`src/rtl/alu.sv`:
```
// Multi-group multiply-free filter ALU: signed shift-add/subtract accumulation over NUM_RJ coefficient groups.
// Define ALU_SAT_EN to saturate MAC results; without it the accumulator wraps modulo 2^ACC_W.
module alu #(
    parameter int DATA_W = 16,
    parameter int ACC_W  = 40,
    parameter int NUM_RJ = 16
) (
    input  logic              clk,
    input  logic              clear,
    input  logic              enable,
    input  logic [7:0]        current_data_addr,
    input  logic [DATA_W-1:0] data,
    input  logic [DATA_W-1:0] coeff_data,
    input  logic [7:0]        rj_data,
    output logic [7:0]        data_addr,
    output logic [8:0]        coeff_addr,
    output logic [3:0]        rj_addr,
    output logic              output_en,
    output logic [ACC_W-1:0]  accum_reg
);

    // state   | meaning
    // IDLE    | waiting for enable; result of last run held
    // LOAD_RJ | latch coefficient count of group rj_addr
    // MAC     | one add/subtract of a delayed sample per cycle
    // SHIFT   | arithmetic halving after each group
    // DONE    | result valid; wait for enable to drop
    typedef enum logic [2:0] {IDLE, LOAD_RJ, MAC, SHIFT, DONE} state_t;

    localparam int FRAC_W = 16;
    localparam int PAD_W  = ACC_W - DATA_W - FRAC_W;

    state_t           state, state_nxt;
    logic [7:0]       count, count_nxt;
    logic [ACC_W-1:0] accum_nxt;
    logic [8:0]       coeff_addr_nxt;
    logic [3:0]       rj_addr_nxt;
    logic             output_en_nxt;
    logic [ACC_W-1:0] operand;
    logic [ACC_W-1:0] mac_res;
    logic             unused_coeff_bits;

    assign unused_coeff_bits = ^coeff_data[DATA_W-1:9];
    assign data_addr = current_data_addr - coeff_data[7:0];
    assign operand   = {{PAD_W{data[DATA_W-1]}}, data, {FRAC_W{1'b0}}};

`ifdef ALU_SAT_EN
    logic [ACC_W:0] sum_wide;

    always_comb begin
        if (coeff_data[8])
            sum_wide = {accum_reg[ACC_W-1], accum_reg} - {operand[ACC_W-1], operand};
        else
            sum_wide = {accum_reg[ACC_W-1], accum_reg} + {operand[ACC_W-1], operand};
        // Extra sign bit disagreeing with the result MSB means the 40-bit result overflowed
        if (sum_wide[ACC_W] != sum_wide[ACC_W-1])
            mac_res = sum_wide[ACC_W] ? {1'b1, {(ACC_W-1){1'b0}}} : {1'b0, {(ACC_W-1){1'b1}}};
        else
            mac_res = sum_wide[ACC_W-1:0];
    end
`else
    always_comb begin
        if (coeff_data[8])
            mac_res = accum_reg - operand;
        else
            mac_res = accum_reg + operand;
    end
`endif

    always_ff @(posedge clk) begin
        if (clear) begin
            state      <= IDLE;
            accum_reg  <= '0;
            coeff_addr <= '0;
            rj_addr    <= '0;
            output_en  <= 1'b0;
            count      <= '0;
        end else begin
            state      <= state_nxt;
            accum_reg  <= accum_nxt;
            coeff_addr <= coeff_addr_nxt;
            rj_addr    <= rj_addr_nxt;
            output_en  <= output_en_nxt;
            count      <= count_nxt;
        end
    end

    always_comb begin
        state_nxt      = state;
        accum_nxt      = accum_reg;
        coeff_addr_nxt = coeff_addr;
        rj_addr_nxt    = rj_addr;
        count_nxt      = count;
        output_en_nxt  = 1'b0;
        case (state)
            IDLE: begin
                if (enable) begin
                    accum_nxt      = '0;
                    coeff_addr_nxt = '0;
                    rj_addr_nxt    = '0;
                    state_nxt      = LOAD_RJ;
                end
            end
            LOAD_RJ: begin
                if (!enable) begin
                    state_nxt = IDLE;
                end else begin
                    count_nxt = rj_data;
                    state_nxt = (rj_data != 8'd0) ? MAC : SHIFT;
                end
            end
            MAC: begin
                if (!enable) begin
                    state_nxt = IDLE;
                end else begin
                    accum_nxt      = mac_res;
                    coeff_addr_nxt = coeff_addr + 9'd1;
                    count_nxt      = count - 8'd1;
                    if (count == 8'd1)
                        state_nxt = SHIFT;
                end
            end
            SHIFT: begin
                if (!enable) begin
                    state_nxt = IDLE;
                end else begin
                    accum_nxt   = {accum_reg[ACC_W-1], accum_reg[ACC_W-1:1]};
                    rj_addr_nxt = rj_addr + 4'd1;
                    if (rj_addr == 4'(NUM_RJ - 1)) begin
                        state_nxt     = DONE;
                        output_en_nxt = 1'b1;
                    end else begin
                        state_nxt = LOAD_RJ;
                    end
                end
            end
            DONE: begin
                if (!enable)
                    state_nxt = IDLE;
            end
            default: state_nxt = IDLE;
        endcase
    end

endmodule

```
`config.mk`:
```
export PLATFORM = asap7
export DESIGN_NAME = alu
export DESIGN_NICKNAME = d
export VERILOG_FILES = /design/src/rtl/alu.sv
export SDC_FILE = /design/constraint.sdc
export NUM_CORES = 1
export LEC_CHECK = 0
export ABC_AREA = 1
export BUFFER_PORTS_ARGS = -buffer_cell BUFx2_ASAP7_75t_R
export CORE_ASPECT_RATIO = 1.5
export CORE_MARGIN = 0.75
export CORE_UTILIZATION = 35
export CORNER = TC
export CTS_CLUSTER_SIZE = 25
export DETAILED_ROUTE_END_ITERATION = 7
export PLACE_DENSITY = 0.57
export SLEW_MARGIN = 20
export SYNTH_ARGS = -nofsm -noshare
export SYNTH_HDL_FRONTEND = slang
export SYNTH_SLANG_ARGS = --single-unit
export TNS_END_PERCENT = 1
```
`constraint.sdc`:
```
# times in ps, capacitances in fF
create_clock -name clk -period 835 [get_ports clk]
set_input_delay 83.5 -clock clk [delete_from_list [all_inputs] [get_ports clk]]
set_output_delay 83.5 -clock clk [all_outputs]
set_load 2 [all_outputs]
```
==> impl_metrics.json, run 1 <==
{
  "peakVddDrop_v": 0.0008283,
  "total_power_mw": 0.3159,
  "fin_ws_ps": 349.1,
  "syn-cell-area_sq_um": 90.53,
  "path_common_cell": "INVx1",
  "final-hold-violation-count": 0,
  "place.detailed.hpwl_um": 1563,
  "finalCritPeriodShare_pct": 58.19,
  "period_minus_slack_ps": 485.9,
  "cts_resized": 0,
  "largest_register_ffs": 40,
  "end_kind": "flip-flop",
  "holdBufCountCts": 0,
  "slowest_delay_ps": 129,
  "hp-start": "rj_data[0]",
  "ys_seq_area_share_pct": 20.94,
  "grt_overflow": 0,
  "insertion_delay_ps": 65,
  "dp_slack_ps": 290.9,
  "cts_max_path_buffers": 2,
  "ys_ff_latch": 65,
  "nFillCells": 1418,
  "die_h_um": 21.20,
  "final_cell_mix": "159 x INVx1, 106 x BUFx2, 71 x NAND2x1",
  "grt_pass1_wl_um": 3103,
  "rows": 72,
  "worstPathRequired_ps": 895,
  "grt_start_max_net_pins": 33,
  "final_common_cell": "INVx1",
  "critical_path_class": "flip-flop to flip-flop",
  "startpoint_type": "flip-flop",
  "fmax_ghz": 2.058,
  "crit_slowest_cell": "INVx1",
  "core_area_sq_um": 255.1,
  "viasPerCell": 6.319,
  "wl_per_cell_um": 1.804,
  "critPathMaxFanout": 24,
  "die_x_um": 14.63,
  "crit_arrival_ps": 546,
  "cts_setup_buffers": 0,
  "final_antenna_net_count": 0,
  "outcome": "finished, final reports clean",
  "skew_ps": 4.130,
  "synthDistinctLibCells": 36,
  "final_cell_area_sq_um": 102.7,
  "ys_top_cells_by_area": "DFFHQNx1 21%, AOI21x1 8.9%, OAI21x1 8.6%",
  "area_growth_pct": 13.45,
  "antennaDiodeCount": 0,
  "synthArstFlopShare_pct": 0,
  "initial_utilization_pct": 35.49,
  "ys.flop_type": "DFFHQNx1",
  "crit_chain": "INVx1 > AND3x1 > AO21x1 > INVx1 > AO221x1 > OA211x2",
  "track_usage_pct": 7.753,
  "vias": 6730,
  "dieArea_sq_um": 310.1,
  "synthCells": 825,
  "setup_violations": 0,
  "rsz0062_at_grt": "no",
  "drtPass1Iterations": 2,
  "port_buffers": 105,
  "p_per_area_nw_per_um2": 3076,
  "syn_nets": 881,
  "p_leak_nw": 84.83,
  "place_congestion": 0.5635,
  "drt_iter0_markers": 118,
  "synth_warnings": 1,
  "grt_pass1_vias": 6559,
  "htreeDepth": 3,
  "hold_class": "input port to flip-flop",
  "tns_ps": 0,
  "cts_sinks": 65,
  "cts_tree": "done",
  "num-nets-final": 973,
  "clkTransAtPathRegs_ps": 24,
  "finalWirelength_um": 1921,
  "r2r_start": "state[0]",
  "tritoncts.num_buffers": 9,
  "maxCapViolCount": 0,
  "whs_ps": 59.60,
  "synth_top_cell_by_area": "DFFHQNx1",
  "drive_gt1_share_pct": 30.29,
  "crit_path_start": "state[0]",
  "max_slew_margin_pct": 34.41,
  "syn_area_per_cell_sq_um": 0.1097,
  "slew_violations": 0,
  "postPlaceCellArea_sq_um": 100.3,
  "r2r_slack_ps": 349,
  "clockRootBuffer": "BUFx4",
  "worst_slew_pin_slew_ps": 209.9,
  "synth_top_area_share_pct": 20.94,
  "drc": 0,
  "io_pins": 113
}
## synthesized netlist by cell type (all sizes together), types with 18 or more instances
| master | n |
|---|---|
| AOI21 | 69 |
| OAI21 | 67 |
| NOR2 | 73 |
| NAND2 | 79 |
| AND2 | 43 |
| AND3 | 20 |
| AO21 | 54 |
| XOR2 | 30 |
| BUF | 26 |
| DFFHQN | 65 |
| AO22 | 18 |
| OA21 | 48 |
| INV | 169 |
## where the power goes
part	internal (mW)	switching (mW)
Clock	0.0550	0.0373
Combinational	0.0482	0.0716
Sequential	0.0980	0.00571
## worst max-delay path, delay by kind of cell, from the launching register on
kind / cells / cell delay [ps]
flip-flops: 1 / 66
AND/OR/NAND/NOR: 1 / 60
AO/OA/AOI/OAI: 3 / 197
buffers and inverters: 2 / 148
## routing by layer
metal / GRT usage [%] / routed length [um]
M4: 1.641 / 91
M2: 15.20 / 688
M7: 0 / 0
M3: 17.87 / 1073
M5: 2.525 / 67
M6: 0 / 0
## final cells by class
type	instances	area (sq um)	share of cell area (%)
sequential	65	18.95	18.46
multi-input combinational	565	61.79	60.16
clock buffer	14	2.274	2.215
tap	144	4.199	4.089
clock inverter	1	0.1021	0.09937
timing repair buffer	107	7.829	7.623
inverter	169	7.552	7.354
## path summary, 6_finish.rpt
path                   endpoint  cells after the start
hold / removal         count[0]                      3
setup reg to reg  accum_reg[17]                      6
setup / recovery  accum_reg[17]                      6
hold reg to reg        count[1]                      1
## per-stage QoR
stage | std cells | util [%]
final | 1065 | 40.26
after global routing | 1065 | 40.26
after CTS | 1065 | 40.26
after detailed placement | 1050 | 39.33
after global placement | 1050 | 39.33
after floorplan | 825 | -
## cells by family (layout without fill, tap and decap cells)
| logic type | Yosys count | in the layout | share of synthesized area (%) |
|---|---|---|---|
| adder cells (fa/ha/maj) | 5 | 5 | 1.127 |
| buffers and inverters | 195 | 291 | 10.81 |
| flip-flops | 65 | 65 | 20.94 |
| XOR/XNOR | 35 | 35 | 6.233 |
| AND/OR/NAND/NOR | 244 | 244 | 25.88 |
| AO/OA/AOI/OAI | 281 | 281 | 35.01 |
Note: power is estimated with default switching activity, not from simulation.
==> inputs of run 2 (changes only) <==
ABC_AREA = 0   (was 1)
clock period = 509 ps   (was 835 ps; I/O delays follow)
==> run 2 against run 1 <==
  * First-iteration DRC count increased by 56%
  * Flip-flop and latch count stayed put
  * Critical path depth up 5
  * Combinational power up 72%
  * Worst setup slack got worse by 300 ps
  * Final cell count fell by 4.8%
==> impl_metrics.json, run 2 <==
{
  "outcome": "finished, final reports clean",
  "die_h_um": 21.25,
  "setup_violations": 0,
  "viasPerCell": 7.036,
  "core_area_sq_um": 255.1,
  "maxCapViolCount": 0,
  "critical_path_class": "flip-flop to flip-flop",
  "hold_class": "input port to flip-flop",
  "place.detailed.hpwl_um": 1553,
  "grt_overflow": 0,
  "clockRootBuffer": "BUFx4",
  "grt_pass1_wl_um": 3246,
  "port_buffers": 105,
  "wl_per_cell_um": 2.005,
  "synthCells": 776,
  "synth_commonest_cells": "106 x INVx1, 65 x DFFHQNx1, 51 x BUFx2",
  "nFillCells": 1409,
  "htreeDepth": 3,
  "cts_setup_buffers": 0,
  "worstPathRequired_ps": 567,
  "p_int_mw": 0.3262,
  "post-synth-top-count-cell": "INVx1",
  "cts_sinks": 65,
  "final_common_cell": "INVx1",
  "r2r_slack_ps": 54,
  "critPathTopFamily": "compound AO/OA/AOI/OAI gates",
  "holdBufCountCts": 0,
  "tritoncts.num_buffers": 9,
  "p_per_area_nw_per_um2": 4825,
  "io_pins": 113,
  "skew_ps": 4.869,
  "insertion_delay_ps": 65,
  "peakVddDrop_v": 0.001643,
  "die_x_um": 14.67,
  "antennaDiodeCount": 0,
  "drc": 0,
  "largest_register_ffs": 40,
  "synth_top_area_share_pct": 20.82,
  "cts_resized": 0,
  "final_cell_mix": "106 x INVx1, 105 x BUFx2, 65 x DFFHQNx1",
  "finalWirelength_um": 2033,
  "syn_area_per_cell_sq_um": 0.1173,
  "ys_top_cells_by_area": "DFFHQNx1 21%, XNOR2x2 8.1%, INVx1 5.1%",
  "rsz0062_at_grt": "no",
  "syn_nets": 832,
  "p_sw_share_pct": 34.80,
  "initial_utilization_pct": 35.69,
  "ys.flop_type": "DFFHQNx1",
  "dieArea_sq_um": 311.8,
  "worst_slew_pin_slew_ps": 185.9,
  "synth_warnings": 1,
  "track_usage_pct": 7.970,
  "ys_seq_area_share_pct": 20.82,
  "slew_violations": 0,
  "max_slew_margin_pct": 41.92,
  "seqPwrFrac_pct": 34.3,
  "tns_ps": 0,
  "switchingPower_mw": 0.1742,
  "final_antenna_net_count": 0,
  "place_congestion": 0.5574,
  "fmax_ghz": 2.196,
  "period_minus_slack_ps": 455.3,
  "end_kind": "flip-flop",
  "crit_buf_inv": 1,
  "critPathMaxFanout": 7,
  "slowest_delay_ps": 80,
  "synthArstFlopShare_pct": 0,
  "crit_chain": "INVx1 > OR4x1 > OA21x2 > AND5x1 > OA211x2 > AND2x2 > AOI211x1 > OA21x2 > XNOR2x2 > AO221x1 > OA211x2",
  "pwr-share-clk_pct": 24.3,
  "drt_iter0_markers": 184,
  "drive_gt1_share_pct": 41.03,
  "synth_top_cell_by_area": "DFFHQNx1",
  "clkTransAtPathRegs_ps": 25,
  "cts_tree": "done",
  "cts_max_path_buffers": 2,
  "finalCritPeriodShare_pct": 89.45,
  "final-hold-violation-count": 0,
  "crit_slowest_cell": "DFFHQNx1",
  "drtPass1Iterations": 3,
  "total_power_mw": 0.5004,
  "area_growth_pct": 13.90,
  "crit_arrival_ps": 513,
  "p_comb_share_pct": 41.3,
  "syn-cell-area_sq_um": 91.05,
  "grt_pass1_vias": 6711,
  "vias": 7135,
  "num-nets-final": 921,
  "rows": 72,
  "ys_ff_latch": 65,
  "synthDistinctLibCells": 39,
  "grt_start_max_net_pins": 41,
  "p_leak_nw": 87.26,
  "startpoint_type": "flip-flop"
}
run 2: logic make-up after synthesis:
| logic type | after synthesis | share of synthesized area (%) |
|---|---|---|
| xor+xnor | 65 | 11.50 |
| buf+inv | 165 | 9.976 |
| simple gates | 251 | 25.97 |
| compound gates | 216 | 29.32 |
| fa+ha+maj | 14 | 2.418 |
| flops | 65 | 20.82 |
run 2: through the flow:
stage	hold WS [ps]	setup WS [ps]	cells	area [sq um]	utilization [%]
3_5_place_dp	69.66	4.469	998	101.6	39.83
4_1_cts	22.37	53.81	1014	103.7	40.66
3_3_place_gp	68.79	6.015	998	101.6	39.83
5_1_grt	20.76	40.46	1014	103.7	40.66
6_report	24.87	53.68	1014	103.7	40.66
2_1_floorplan	63.81	1.581	776	91.08	-
run 2: metal layers:
layer	global-route usage, %	part of all wire, %	wire length (um)	vias up
M5	2.109	2.4	48	0
M7	0	0	0	-
M1	-	-	-	2895
M4	1.237	5.7	115	60
M2	17.12	38	766	3900
M3	17.83	54	1103	280
M6	0	0	0	0
run 2: final timing paths:
check                              startpoint             to  cells after the start
worst max-delay path            accum_reg[26]  accum_reg[33]                     11
worst min-delay path               rj_data[5]       count[5]                      4
worst max register to register  accum_reg[26]  accum_reg[33]                     11
worst min register to register  coeff_addr[4]  coeff_addr[4]                      2
run 2: area by class of cell:
| class | count | area, sq um | share of cell area (%) |
|---|---|---|---|
| tap | 144 | 4.199 | 4.049 |
| multi-input combinational | 546 | 63.01 | 60.76 |
| timing repair buffer | 137 | 10.80 | 10.42 |
| sequential | 65 | 18.95 | 18.28 |
| clock buffer | 13 | 1.560 | 1.504 |
| clock inverter | 3 | 0.5395 | 0.5202 |
| inverter | 106 | 4.636 | 4.471 |
run 2: power groups by stage:
stage	Combinational [mW]	Sequential, mW	Clock [mW]
global route	0.217	0.173	0.130
floorplan	0.178	0.172	0
CTS	0.208	0.172	0.124
global placement	0.207	0.178	0
detailed placement	0.208	0.178	0
finish	0.207	0.172	0.122
run 2: worst reg2reg max path, stage delays in order (launching register included):
cell and delay, ps:
DFFHQNx1 80, INVx1 40, OR4x1 43, OA21x2 19, AND5x1 32, OA211x2 45, AND2x2 25, AOI211x1 32
OA21x2 35, XNOR2x2 35, AO221x1 27, OA211x2 36
==> inputs of run 3 (changes only) <==
CELL_PAD_IN_SITES_DETAIL_PLACEMENT = 0   (was not set)
CELL_PAD_IN_SITES_GLOBAL_PLACEMENT = 1   (was not set)
PLACE_DENSITY = 0.7   (was 0.57)
==> run 3 against run 2 <==
  * Clock-buffer cell count down 2
  * Non-clock buffer count rose by 3
  * Worst hold slack improved by 1.7 ps
  * Sequential share of layout area increased by 0.059 points
  * Register-to-register slack better by 4 ps
  * Via count about the same
  * Global-route usage rose by 0.056 points
  * Final area is 0.32% lower
  * Critical path depth unchanged
  * Wire length grew 0.49%
  * Critical path type unchanged
  * Largest power group unchanged
  * Highest routed layer unchanged
==> impl_metrics.json, run 3 (synthesis results as in run 2) <==
{
  "seqPwrFrac_pct": 35.2,
  "cts_max_path_buffers": 2,
  "finalCritPeriodShare_pct": 88.60,
  "die_h_um": 21.25,
  "place.detailed.hpwl_um": 1575,
  "viasPerCell": 7.012,
  "p_comb_share_pct": 42.7,
  "rsz0062_at_grt": "no",
  "htreeDepth": 3,
  "pwr-share-clk_pct": 22.1,
  "setup_violations": 0,
  "startpoint_type": "flip-flop",
  "drive_gt1_share_pct": 41.24,
  "grt_pass1_vias": 6741,
  "critPathMaxFanout": 7,
  "final_core_util_pct": 40.52,
  "holdBufCountCts": 0,
  "dp_slack_ps": 12.40,
  "drt_iter0_markers": 140,
  "final-hold-violation-count": 0,
  "skew_ps": 4.610,
  "worstPathRequired_ps": 568,
  "insertion_delay_ps": 64,
  "grt_overflow": 0,
  "grt_start_max_net_pins": 41,
  "wl_per_cell_um": 2.009,
  "cp-endpoint": "accum_reg[33]",
  "worst_slew_pin_slew_ps": 180.8,
  "crit_slowest_cell": "DFFHQNx1",
  "nFillCells": 1405,
  "clkTransAtPathRegs_ps": 25,
  "peakVddDrop_v": 0.001295,
  "fmax_ghz": 2.217,
  "p_int_mw": 0.3121,
  "p_sw_share_pct": 35.98,
  "port_buffers": 105,
  "cts_tree": "done",
  "switchingPower_mw": 0.1755,
  "final_cell_mix": "106 x INVx1, 105 x BUFx2, 65 x DFFHQNx1",
  "dp_cells": 1001,
  "drc": 0,
  "clockRootBuffer": "BUFx4",
  "p_per_area_nw_per_um2": 4718,
  "tritoncts.num_buffers": 9,
  "vias": 7131,
  "worstReg2RegEnd": "accum_reg[33]",
  "cts_setup_buffers": 0,
  "p_leak_nw": 87.09,
  "dieArea_sq_um": 311.8,
  "antennaDiodeCount": 0,
  "drtPass1Iterations": 4,
  "max_slew_margin_pct": 43.49,
  "final_antenna_net_count": 0,
  "final_common_cell": "INVx1",
  "initial_utilization_pct": 35.69,
  "final_cells": 1017,
  "hold_depth": 4,
  "cts_resized": 0,
  "crit_arrival_ps": 510,
  "cts_sinks": 65,
  "crit_chain": "INVx1 > OR4x1 > OA21x2 > AND5x1 > OA211x2 > AND2x2 > AOI211x1 > OA21x2 > XNOR2x2 > AO221x1 > OA211x2",
  "largest_register_ffs": 40,
  "finalWirelength_um": 2043,
  "slew_violations": 0,
  "grt_pass1_wl_um": 3252,
  "outcome": "finished, final reports clean",
  "place_congestion": 0.5694,
  "maxCapViolCount": 0,
  "num-nets-final": 924,
  "io_pins": 113,
  "crit_path_start": "accum_reg[26]",
  "area_growth_pct": 13.53,
  "die_x_um": 14.67,
  "r2r_start": "accum_reg[26]",
  "rows": 72,
  "track_usage_pct": 8.026,
  "critical_path_class": "flip-flop to flip-flop",
  "period_minus_slack_ps": 451.0,
  "end_kind": "flip-flop",
  "r2r_slack_ps": 58,
  "tns_ps": 0,
  "slowest_delay_ps": 80,
  "worst-r2r-cell-count": 11,
  "hold_class": "input port to flip-flop",
  "fin_ws_ps": 58.00,
  "core_area_sq_um": 255.1
}
run 3: cell type report:
class,count,area (sq um),area share [%]
well taps,144,4.199,4.062
clock buffers,11,1.152,1.114
clock inverters,5,0.4666,0.4513
inverters,106,4.636,4.485
flip-flops and latches,65,18.95,18.34
multi-input cells,546,63.01,60.96
repair buffers,140,10.95,10.59
run 3: through the flow:
step / total power [mW] / hold WS (ps) / area [sq um]
2_1_floorplan: 0.3506 / 63.81 / 91.08
3_3_place_gp: 0.3867 / 69.00 / 101.8
3_5_place_dp: 0.3869 / 69.29 / 101.8
4_1_cts: 0.4907 / 23.01 / 103.4
5_1_grt: 0.5057 / 22.01 / 103.4
6_report: 0.4877 / 26.52 / 103.4
run 3: how the worst min path moves through the flow:
stage	end	slack, ps	start
2_1_floorplan	accum_reg[38]	64	clear
3_3_place_gp	coeff_addr[7]	69	coeff_addr[7]
3_5_place_dp	count[5]	69	count[5]
4_1_cts	count[5]	23	rj_data[5]
5_1_grt	count[5]	22	rj_data[5]
6_report	count[5]	27	rj_data[5]
run 3: power by group through the flow:
| stage | Combinational (mW) | Clock (mW) | Sequential (mW) |
|---|---|---|---|
| 2_1_floorplan | 0.178 | 0 | 0.172 |
| 3_3_place_gp | 0.208 | 0 | 0.178 |
| 3_5_place_dp | 0.209 | 0 | 0.178 |
| 4_1_cts | 0.209 | 0.110 | 0.172 |
| 5_1_grt | 0.218 | 0.115 | 0.173 |
| 6_report | 0.208 | 0.108 | 0.172 |
run 3: metal layers:
layer / GRT usage (%) / wire (um)
M7: 0 / 0
M3: 18.25 / 1116
M5: 2.421 / 66
M2: 16.49 / 757
M4: 1.378 / 102
M6: 0 / 0
run 3: worst max-delay path, delay by kind of cell, from the launching register on:
family                    cells  cell delay [ps]
buffers and inverters         1               40
AOI/OAI and AO/OA             6              188
and+or+nand+nor               3               99
DFF                           1               80
xor gates and xnor gates      1               34
